`src/rtl/turn_signal_conditioner.sv`:
```
// ---------------------------------------------------------------------------
// turn_signal_conditioner
//
// Conditions three bouncy, asynchronous turn-signal switches into clean
// registered requests for the tail-light sequencer, and generates the tick
// pulse that paces the sequencer's light steps.
//
// Each raw switch goes through a 2-flop synchronizer. A per-channel counter
// then requires DEBOUNCE_CYCLES consecutive disagreeing samples before the
// debounced state flips. The debounced states are combined into registered
// outputs. Simultaneous left and right requests are treated as a hazard.
//
// Parameters
//   DEBOUNCE_CYCLES : consecutive stable cycles to accept a change (1..65535)
//   TICK_DIV        : clock cycles per tick period (2..2^24)
//
// Ports
//   clk        in  : single clock, rising edge
//   reset      in  : synchronous, active-high
//   left_raw   in  : raw left-turn switch (asynchronous, bouncy)
//   right_raw  in  : raw right-turn switch (asynchronous, bouncy)
//   hazard_raw in  : raw hazard switch (asynchronous, bouncy)
//   left       out : conditioned left request (also high for hazard)
//   right      out : conditioned right request (also high for hazard)
//   hazard     out : hazard active (hazard switch, or left and right together)
//   tick       out : one-cycle pulse every TICK_DIV cycles
//
// There is no handshake: every output is a registered level or pulse that is
// valid on every cycle after reset and needs no acknowledgement.
//
// Latency from a clean raw edge to the output change is DEBOUNCE_CYCLES+3
// rising edges (2 sync + DEBOUNCE_CYCLES debounce + 1 output register).
// ---------------------------------------------------------------------------
module turn_signal_conditioner #(
   parameter int DEBOUNCE_CYCLES = 4,
   parameter int TICK_DIV        = 4
) (
   input  logic clk,
   input  logic reset,
   input  logic left_raw,
   input  logic right_raw,
   input  logic hazard_raw,
   output logic left,
   output logic right,
   output logic hazard,
   output logic tick
);

   // A debounce length of 1 still needs a 1-bit counter to keep the
   // declarations legal; that counter then never leaves 0.
   localparam int CW = (DEBOUNCE_CYCLES > 1) ? $clog2(DEBOUNCE_CYCLES) : 1;
   localparam int TW = $clog2(TICK_DIV);

   localparam logic [CW-1:0] CNT_MAX  = CW'(DEBOUNCE_CYCLES - 1);
   localparam logic [TW-1:0] TCNT_MAX = TW'(TICK_DIV - 1);

   // Channel index: 0 = left, 1 = right, 2 = hazard.
   logic [2:0]    raw;
   logic [2:0]    s1;
   logic [2:0]    s2;
   logic [2:0]    deb;
   logic [CW-1:0] cnt [3];
   logic [TW-1:0] tcnt;

   assign raw = {hazard_raw, right_raw, left_raw};

   // Synchronizers and debouncers. A sample equal to the debounced state
   // clears the count, so a bounce always restarts the acceptance window.
   always_ff @(posedge clk) begin
      if (reset) begin
         s1  <= '0;
         s2  <= '0;
         deb <= '0;
         for (int i = 0; i < 3; i++) begin
            cnt[i] <= '0;
         end
      end else begin
         s1 <= raw;
         s2 <= s1;
         for (int i = 0; i < 3; i++) begin
            if (s2[i] == deb[i]) begin
               cnt[i] <= '0;
            end else if (cnt[i] == CNT_MAX) begin
               deb[i] <= s2[i];
               cnt[i] <= '0;
            end else begin
               cnt[i] <= cnt[i] + CW'(1);
            end
         end
      end
   end

   // Registered output combine: hazard drives both turn lamps, and a
   // simultaneous left+right request is promoted to hazard.
   always_ff @(posedge clk) begin
      if (reset) begin
         left   <= 1'b0;
         right  <= 1'b0;
         hazard <= 1'b0;
      end else begin
         left   <= deb[0] | deb[2];
         right  <= deb[1] | deb[2];
         hazard <= deb[2] | (deb[0] & deb[1]);
      end
   end

   // Free-running tick divider; its phase depends only on reset.
   always_ff @(posedge clk) begin
      if (reset) begin
         tcnt <= '0;
         tick <= 1'b0;
      end else begin
         tick <= (tcnt == TCNT_MAX);
         if (tcnt == TCNT_MAX) begin
            tcnt <= '0;
         end else begin
            tcnt <= tcnt + TW'(1);
         end
      end
   end

endmodule

```
`config.mk`:
```
export PLATFORM = asap7
export DESIGN_NAME = turn_signal_conditioner
export DESIGN_NICKNAME = d
export VERILOG_FILES = /design/src/rtl/turn_signal_conditioner.sv
export SDC_FILE = /design/constraint.sdc
export NUM_CORES = 1
export LEC_CHECK = 0
export ABC_AREA = 0
export BUFFER_PORTS_ARGS = -buffer_cell BUFx2_ASAP7_75t_R
export CAP_MARGIN = 20
export CORE_MARGIN = 3
export CORE_UTILIZATION = 35
export CORNER = BC
export CTS_CLUSTER_SIZE = 20
export DETAILED_ROUTE_END_ITERATION = 7
export GPL_TIMING_DRIVEN = 0
export PLACE_DENSITY_LB_ADDON = 0.12
export SYNTH_ARGS = -nofsm -noshare
export SYNTH_HDL_FRONTEND = slang
export SYNTH_SLANG_ARGS = --single-unit
```
`constraint.sdc`:
```
# times in ps, capacitances in fF
create_clock -name clk -period 100 [get_ports clk]
set_input_delay 0 -clock clk [delete_from_list [all_inputs] [get_ports clk]]
set_output_delay 0 -clock clk [all_outputs]
set_load 5 [all_outputs]
```
==> results of run 1 <==
[how the worst min path moves through the flow]
stage	from	to	slack (ps)	depth (start not counted)
5_1_grt	reset	cnt[2][0]	8	5
3_3_place_gp	right_raw	s1[1]	14	2
6_report	reset	cnt[2][0]	8	5
3_5_place_dp	hazard_raw	s1[2]	14	2
4_1_cts	reset	cnt[2][0]	7	5
2_1_floorplan	left_raw	s1[0]	2	1
[flip-flops by register name, indices dropped and copies added (netlist names)]
register,count
s1,3
right,1
hazard,1
s2,3
deb,3
cnt,6
left,1
tcnt,2
tick,1
[power by group through the flow]
| stage | combinational [mW] | sequential, mW | clock (mW) |
|---|---|---|---|
| 3_5_place_dp | 0.0341 | 0.343 | 0 |
| 5_1_grt | 0.0460 | 0.331 | 0.218 |
| 4_1_cts | 0.0433 | 0.331 | 0.211 |
| 3_3_place_gp | 0.0338 | 0.343 | 0 |
| 6_report | 0.0440 | 0.331 | 0.208 |
| 2_1_floorplan | 0.0279 | 0.343 | 0 |
[through the flow]
step,instances,hold slack [ps],area [um^2]
6_report,129,7.81,14.3
5_1_grt,129,8.42,14.3
3_5_place_dp,110,13.9,12.5
2_1_floorplan,64,2.15,10.8
3_3_place_gp,110,13.9,12.5
4_1_cts,127,7.11,14.1
[layout by cell type (no fill, tap or decap), types with 2 or more instances in the layout]
master / count
BUFx2: 18
DFFHQNx1: 18
NOR2x1: 7
BUFx3: 7
XOR2x1: 6
AND3x2: 6
INVx1: 5
AND2x2: 5
OA21x2: 4
BUFx6f: 3
AOI211x1: 3
DFFHQNx2: 3
AOI21x1: 2
[cell type report]
class	instances	area, um^2
inverter	6	0.277
multi-input combinational	35	4.13
fill	146	14.0
clock buffer	4	0.452
tap	38	1.11
timing repair buffer	23	1.85
sequential	21	6.17
buffer	2	0.292
[logic make-up after synthesis]
family / count (synthesis) / synth area share (%)
xor gates and xnor gates: 7 / 11.2
DFF: 21 / 56.6
AOI/OAI and AO/OA: 9 / 10.8
and+or+nand+nor: 19 / 16.2
buffers and inverters: 8 / 5.26
[layer usage]
metal / vias up / part of all wire, % / wire length [um] / global-route usage (%)
M7: - / 0 / 0 / 0
M6: 0 / 0 / 0 / 0
M5: 0 / 4.9 / 7 / 0.563
M4: 5 / 10 / 15 / 1.44
M3: 15 / 44 / 63 / 2.47
M2: 296 / 40 / 58 / 2.70
M1: 244 / - / - / -
[critical path, stage by stage (launching register included)]
cell	delay [ps]
DFFHQNx1	50
XOR2x1	21
AND3x2	21
[synthesized netlist by cell type]
master / number / area share [%]
AOI21x1: 2 / 2.2
XOR2x1: 6 / 9.7
OR3x1: 1 / 0.81
NOR2x1: 7 / 5.7
OA21x2: 4 / 3.8
AND2x2: 5 / 4.0
BUFx6f: 2 / 2.7
DFFHQNx1: 21 / 57
AND3x2: 6 / 5.7
INVx1: 5 / 2.0
INVx2: 1 / 0.54
XOR2x2: 1 / 1.5
AOI211x1: 3 / 4.9
[what timing repair did]
action,in CTS,in global routing
resized for setup,4,2
hold endpoints to repair,20,0
hold buffers,11,0
pin swaps,0,2
endpoints found under the setup margin,9,8
setup buffers,2,2
==> metrics.yaml, run 1 <==
run_status:
  run_status: "complete, no violations"
global_route:
  track_usage_pct: 1.44
  grt_pass1_wl_um: 242
  first_global_vias: 576
  grt_max_degree: 13
  grt-ovfl-total: 0
route:
  route.detailed.drc: 0
  first_pass_iters: 2
  wirelength_um: 144
  wire_per_inst_um: 1.12
  vias_per_cell: 4.34
  dr.first_iter.drc_count: 9
  ant_nets: 0
  num_vias: 560
clock_tree:
  cts_tree: "done"
  h-tree-depth: 1
  insertion_delay_ps: 35
  cts.clk_slew.worst_paths_ps: 26
  root_buffer: "BUFx2"
  cts-buffers-inserted: 3
  cts.sinks: 21
  cts.path.max_buffers: 2
synthesis:
  synthesis.area_um2: 10.8
  ys_seq_area_share_pct: 56.6
  synth_fp_nets: 69
  syn_avg_cell_area_um2: 0.169
  synthCells: 64
  synth_cell_type_count: 13
  ys.warnings.count: 1
  ys_ff_latch: 21
sta:
  grt_setup_unrepaired: "true"
  worst_slack_ps: 0.925
  fin_tns_setup_ps: 0
  worstMarginPinSlew_ps: 36.8
  relSlewSlack_pct: 88.5
  hold_viol: 0
  setup_viol: 0
  finalCritPeriodShare_pct: 99.1
  clock_skew_ps: 2.70
  finalCriticalPeriod_ps: 99.1
  maxSlewViolCount: 0
  fmax_mhz: 10100
floorplan:
  die_h_um: 11.6
  rows: 19
  start_util_pct: 38.3
  core-area_um2: 28.3
  io_pins: 9
  die-area_um2: 134
  die_x_um: 11.6
worst_setup_path:
  endpoint_kind: "register"
  reg2reg_to: "cnt[1][1]"
  cp-endpoint: "cnt[1][1]"
  rrSetupSlack_ps: 0.9
  rr_startpoint: "deb[1]"
  crit_type: "reg -> reg"
  arrival_ps: 127
  start_kind: "register"
  cp_max_fo: 3
  crit_start: "deb[1]"
  required_ps: 128
  reg2reg_depth: 2
run:
  cap_violations: 0
finish:
  diodes: 0
  drive_gt1_share_pct: 53.8
  area_growth_syn_to_layout_pct: 31.9
  finalNetCount: 97
  fin_util_pct: 50.5
power:
  p_sw_uw: 122
  p_clk_share_pct: 35.7
  p_leak_nw: 8.69
  total_power_uw: 583
  power_density_nw_per_um2: 40800
  internal_power_uw: 460
  p_sw_share_pct: 21.0
  peakVddDrop_mv: 21.0
  pwr-share-comb_pct: 7.5
  p_seq_share_pct: 56.8
hold_path:
  hold_path_class: "in -> reg"
place:
  dp_slack_ps: -5.43
  port_buffers: 8
  gp_congestion: 0.455
  hpwl_um: 102
No activity file was read; power rests on OpenSTA's default activity.
==> inputs of run 2 (changes only) <==
==> constraint.sdc (replaced) <==
# times in ps, capacitances in fF
create_clock -name clk -period 81 [get_ports clk]
set_input_delay 0 -clock clk [delete_from_list [all_inputs] [get_ports clk]]
set_output_delay 0 -clock clk [all_outputs]
set_load 5 [all_outputs]
==> run 2 against run 1 <==
The run now ends with setup timing unresolved. Combinational power up 25%. Clock skew decreased by 0.49 ps. Sequential cell count did not move. Hold slack better by 0.61 ps. Via count shrank 2.0%. Routed wire length shrank 6.9%. Power is 23% higher. Critical path type unchanged.
==> metrics.yaml, run 2 (synthesis results as in run 1) <==
run:
  cap_violations: 0  # unchanged
route:
  route.detailed.drc: 0  # unchanged
  num_vias: 549  # -2.0%
  first_pass_iters: 2  # unchanged
  wl_m2_um: 56  # -3.4%
  wirelength_um: 134  # -6.9%
  ant_nets: 0  # unchanged
  wire_per_inst_um: 1.03  # -7.7%
  dr.first_iter.drc_count: 16  # +7
  vias_per_cell: 4.22  # -2.7%
  route.m3.wl_um: 54  # -14%
  dr_wl_m4_um: 16  # +6.7%
worst_setup_path:
  rrSetupSlack_ps: -18  # -19 ps
  cp_num_buf_inv: 0  # unchanged
  crit_slowest_cell: "DFFHQNx2"
  start_kind: "register"
  cpLargestDelayFamily: "flip-flops"
  critPathMaxStageDelay_ps: 52  # +2 ps
  reg2reg_depth: 2  # unchanged
  rr_startpoint: "deb[0]"
  crit_chain: "XOR2x1 > AND3x2"
  crit_type: "reg -> reg"
  cp_max_fo: 4  # +1
  endpoint_kind: "register"
  reg2reg_to: "cnt[0][0]"
  required_ps: 110  # -18 ps
  arrival_ps: 128  # about the same
clock_tree:
  cts.sinks: 21  # unchanged
  cts-buffers-inserted: 3  # unchanged
  cts.path.max_buffers: 2  # unchanged
  insertion_delay_ps: 34  # about the same
  root_buffer: "BUFx2"
  h-tree-depth: 1  # unchanged
  cts.clk_slew.worst_paths_ps: 26  # about the same
  cts_tree: "done"
floorplan:
  core-area_um2: 28.3  # unchanged
  die-area_um2: 134  # unchanged
  die_x_um: 11.6  # unchanged
  start_util_pct: 38.3  # unchanged
  io_pins: 9  # unchanged
  rows: 19  # unchanged
  die_h_um: 11.6  # unchanged
sta:
  relSlewSlack_pct: 89.9  # +1.4 points
  clock_skew_ps: 2.21  # -0.488 ps
  fmax_mhz: 10100  # +0.18%
  fin_tns_setup_ps: -226  # -226 ps
  worst_slack_ps: -17.9  # -18.8 ps
  maxSlewViolCount: 0  # unchanged
  finalCriticalPeriod_ps: 98.9  # -0.180 ps
  finalCritPeriodShare_pct: 122  # +23 points
  fin_hold_ws_ps: 8.42  # +0.611 ps
  grt_setup_unrepaired: "true"
  worstMarginPinSlew_ps: 32.3  # -4.50 ps
  setup_viol: 17  # +17
  hold_viol: 0  # unchanged
finish:
  top_register: "cnt"
  largest_reg_flops: 6  # unchanged
  drive_gt1_share_pct: 54.3  # +0.50 points
  final_cell_mix: "18 x BUFx2, 18 x DFFHQNx1, 8 x BUFx3, 7 x NOR2x1"
  fin_util_pct: 50.8  # +0.31 points
  area_growth_syn_to_layout_pct: 32.8
  finalNetCount: 98  # +1.0%
  diodes: 0  # unchanged
hold_path:
  worstHoldPathCells: 5  # unchanged
  hold_path_class: "in -> reg"
  min_from: "reset"
  hold_end: "cnt[2][0]"
power:
  power_density_nw_per_um2: 49900  # +22%
  peakVddDrop_mv: 17.7  # -16%
  total_power_uw: 717  # +23%
  p_leak_nw: 8.83  # +1.6%
global_route:
  track_usage_pct: 1.40  # -0.040 points
  first_global_vias: 541  # -6.1%
  grt_max_degree: 13  # unchanged
  grt_pass1_wl_um: 237  # -2.1%
  grt-ovfl-total: 0  # unchanged
place:
  gp_congestion: 0.456  # +0.24%
  hpwl_um: 100  # -1.7%
  dp_slack_ps: -24.5  # -19.0 ps
  port_buffers: 8  # unchanged
run_status:
  violations: "setup timing"
  run_status: "finished with violations"
run 2: changes by cell type in the layout (fill, tap and decap cells not counted):
cell | before | now
BUFx3 | 7 | 8
run 2: per-stage QoR:
step	instances	instance area (um^2)
floorplan	64	10.8
global placement	110	12.5
detailed placement	110	12.5
CTS	130	14.3
global route	130	14.4
finish	130	14.4
run 2: cell type report:
class                      count  area, um^2
buffer                         2       0.292
clock buffer                   4       0.452
sequential                    21        6.17
multi-input combinational     35        4.13
timing repair buffer          24        1.94
tap                           38        1.11
fill                         156        13.9
inverter                       6       0.277
run 2: timing repair:
item | 4_1_cts | 5_1_grt
setup buffers | 5 | 0
pin swaps | 3 | 2
hold buffers | 11 | 0
hold endpoints to repair | 19 | 0
gates resized for setup | 5 | 1
setup endpoints to repair | 15 | 18
run 2: worst max path at each step:
stage                     startpoint         to  slack [ps]  cells after the start
after floorplan               deb[2]  cnt[2][0]         -22                      2
after global placement        deb[0]  cnt[0][1]         -24                      2
after detailed placement      deb[0]  cnt[0][1]         -24                      2
after CTS                     deb[0]  cnt[0][0]         -18                      2
after global routing          deb[0]  cnt[0][0]         -21                      2
final                         deb[0]  cnt[0][0]         -18                      2
run 2: worst reg2reg max path, stage delays in order (launching register included):
cell	delay, ps
DFFHQNx2	52
XOR2x1	20
AND3x2	21
run 2: report_power, final:
part | switching, mW | internal, mW | total, mW | leakage (nW)
Combinational | 0.0196 | 0.0355 | 0.0551 | 4.91
Clock | 0.120 | 0.134 | 0.254 | 0.359
Sequential | 0.00874 | 0.399 | 0.408 | 3.56
Total | 0.148 | 0.569 | 0.717 | 8.83
run 2: per-layer routing:
metal | vias up | track usage, % | part of all wire, %
M1 | 247 | - | -
M2 | 274 | 2.79 | 42
M3 | 19 | 2.18 | 40
M4 | 9 | 1.26 | 12
M5 | 0 | 0.800 | 5.2
M6 | 0 | 0 | 0
M7 | - | 0 | 0
==> inputs of run 3 (changes only) <==
--- a/config.mk
+++ b/config.mk
@@ -14,7 +14,9 @@
 export CTS_CLUSTER_SIZE = 20
 export DETAILED_ROUTE_END_ITERATION = 7
 export GPL_TIMING_DRIVEN = 0
+export HOLD_SLACK_MARGIN = 10.0
 export PLACE_DENSITY_LB_ADDON = 0.12
+export SETUP_SLACK_MARGIN = 50.0
 export SYNTH_ARGS = -nofsm -noshare
 export SYNTH_HDL_FRONTEND = slang
 export SYNTH_SLANG_ARGS = --single-unit
==> run 3 against run 2 <==
The run ends with hold timing, setup timing unresolved. Maximum frequency grew 1.4%. Non-clock buffer count fell by 7. Critical path depth grew 1. Cell count is 5.4% lower. Power up 0.26%. Clock skew grew 1.2 ps. Routed wire length is 3.0% lower. Critical path type unchanged. Critical endpoint is now hazard.
==> metrics.yaml, run 3 (synthesis results as in run 1) <==
finish:
  finish.instance_area_um2: 14.6  # +1.7%
  multi_input_area_um2: 4.30  # +4.2%
  fill_cells: 154  # -1.3%
  ff_latch_area_um2: 6.21  # +0.71%
  diodes: 0  # unchanged
  drive_gt1_share_pct: 60.0  # +5.7 points
  finalNonFillerCells: 123  # -5.4%
  finalNetCount: 91  # -7.1%
  final_cell_mix: "15 x DFFHQNx1, 13 x BUFx2, 7 x BUFx6f, 7 x NOR2x1"
  largest_reg_flops: 6  # unchanged
  area_growth_syn_to_layout_pct: 35.0
  final_common_cell: "DFFHQNx1"
  top_register: "cnt"
route:
  route.detailed.drc: 0  # unchanged
  dr.first_iter.drc_count: 9  # -7
  ant_nets: 0  # unchanged
  first_pass_iters: 2  # unchanged
  wire_per_inst_um: 1.06  # +2.5%
  wirelength_um: 130  # -3.0%
  num_vias: 533  # -2.9%
  vias_per_cell: 4.33  # +2.6%
clock_tree:
  h-tree-depth: 1  # unchanged
  cts.path.max_buffers: 2  # unchanged
  root_buffer: "BUFx2"
  cts.clk_slew.worst_paths_ps: 24  # about the same
  cts.sinks: 21  # unchanged
  cts-buffers-inserted: 3  # unchanged
  insertion_delay_ps: 34  # about the same
  postCtsHoldBufs: 6  # -5
  cts_tree: "done"
power:
  internal_power_uw: 569  # about the same
  p_leak_nw: 9.62  # +9.0%
  pwr-share-comb_pct: 7.9  # +0.2 points
  peakVddDrop_mv: 25.0  # +41%
  p_seq_share_pct: 56.9  # about the same
  power_density_nw_per_um2: 49200  # -1.4%
  p_sw_share_pct: 20.8  # +0.14 points
  p_clk_share_pct: 35.2  # -0.2 points
  p_sw_uw: 149  # +0.96%
run_status:
  violations: "hold timing, setup timing"
  run_status: "finished with violations"
worst_setup_path:
  endpoint_kind: "register"
  required_ps: 108  # -2 ps
  crit_type: "reg -> reg"
  reg2reg_depth: 3  # +1
  start_kind: "register"
  reg2reg_to: "hazard"
  cp_max_fo: 3  # -1
  rr_startpoint: "deb[1]"
  arrival_ps: 125  # -3 ps
  rrSetupSlack_ps: -17  # about the same
floorplan:
  io_pins: 9  # unchanged
  die-area_um2: 134  # unchanged
  core-area_um2: 28.3  # unchanged
  die_h_um: 11.6  # unchanged
  start_util_pct: 38.3  # unchanged
  rows: 19  # unchanged
  die_x_um: 11.6  # unchanged
global_route:
  first_global_vias: 519  # -4.1%
  m3_usage_pct: 2.18  # unchanged
  track_usage_pct: 1.37  # -0.031 points
  use_m4_pct: 1.32  # +0.059 points
  grt_most_used_layer: "M2"
  m2_usage_pct: 2.68  # -0.11 points
  grt_pass1_wl_um: 232  # -2.1%
  grt_max_degree: 13  # unchanged
  grt-ovfl-total: 0  # unchanged
sta:
  fmax_mhz: 10300  # +1.4%
  worst_slack_ps: -16.5  # +1.35 ps
  maxSlewViolCount: 0  # unchanged
  relSlewSlack_pct: 90.4  # +0.48 points
  setup_viol: 18  # +1
  hold_viol: 16  # +16
  finalCritPeriodShare_pct: 120  # -1.7 points
  fin_hold_ws_ps: -12.0  # -20.4 ps
  worstMarginPinSlew_ps: 30.8  # -1.53 ps
  grt_setup_unrepaired: "true"
  finalCriticalPeriod_ps: 97.5  # -1.35 ps
  clock_skew_ps: 3.40  # +1.19 ps
hold_path:
  worstHoldPathCells: 3  # -2
  hold_path_class: "in -> reg"
  min_from: "reset"
  hold_end: "cnt[2][0]"
place:
  placed_cells: 110  # unchanged
  port_buffers: 8  # unchanged
  hpwl_um: 98.7  # -1.7%
  gp_congestion: 0.451  # -1.1%
  place_area_um2: 13.0  # +3.6%
run:
  cap_violations: 0  # unchanged
## run 3: worst max-delay path by stage
| stage | startpoint | endpoint | slack [ps] | depth (start not counted) |
|---|---|---|---|---|
| detailed placement | deb[2] | cnt[2][1] | -24 | 2 |
| finish | deb[1] | hazard | -17 | 3 |
| CTS | deb[1] | cnt[1][1] | -21 | 2 |
| floorplan | deb[2] | cnt[2][0] | -21 | 2 |
| global route | hazard | hazard | -22 | 2 |
| global placement | deb[2] | cnt[2][0] | -24 | 2 |
## run 3: metal layers
metal	up-vias	routed length, um
M3	13	54
M5	0	5
M6	0	0
M1	233	-
M4	6	15
M7	-	0
M2	281	54
## run 3: per-stage QoR
stage | power, mW | setup WS, ps | util (%) | TNS, ps
2_1_floorplan | 0.463 | -20.8 | - | -165
3_3_place_gp | 0.473 | -24.1 | 45.9 | -197
3_5_place_dp | 0.474 | -24.2 | 45.9 | -200
4_1_cts | 0.722 | -21.0 | 50.6 | -243
5_1_grt | 0.739 | -22.0 | 51.7 | -270
6_report | 0.718 | -16.5 | 51.7 | -217
## run 3: critical path, stage by stage, from the launching register on
cell and delay, ps:
DFFHQNx2 51, BUFx6f 17, OA21x2 17, NOR2x1 7
## run 3: power groups by stage
| stage | Clock, mW | Combinational, mW | Sequential, mW |
|---|---|---|---|
| 3_3_place_gp | 0 | 0.0498 | 0.424 |
| 2_1_floorplan | 0 | 0.0404 | 0.423 |
| 6_report | 0.253 | 0.0568 | 0.409 |
| 4_1_cts | 0.256 | 0.0571 | 0.408 |
| 5_1_grt | 0.270 | 0.0592 | 0.410 |
| 3_5_place_dp | 0 | 0.0499 | 0.424 |
## run 3: repair_timing
item                                    CTS  global route
endpoints found under the setup margin   22            22
endpoints found under the hold margin    21            21
setup buffers                             1             2
gates resized for setup                  13             5
pin swaps                                 3             2
## run 3: cell type report
class / count / share of cell area, %
buffer: 2 / 2.79
clock buffer: 4 / 3.09
multi-input combinational: 35 / 29.4
timing repair buffer: 17 / 11.6
sequential: 21 / 42.5
inverter: 6 / 2.99
tap: 38 / 7.58
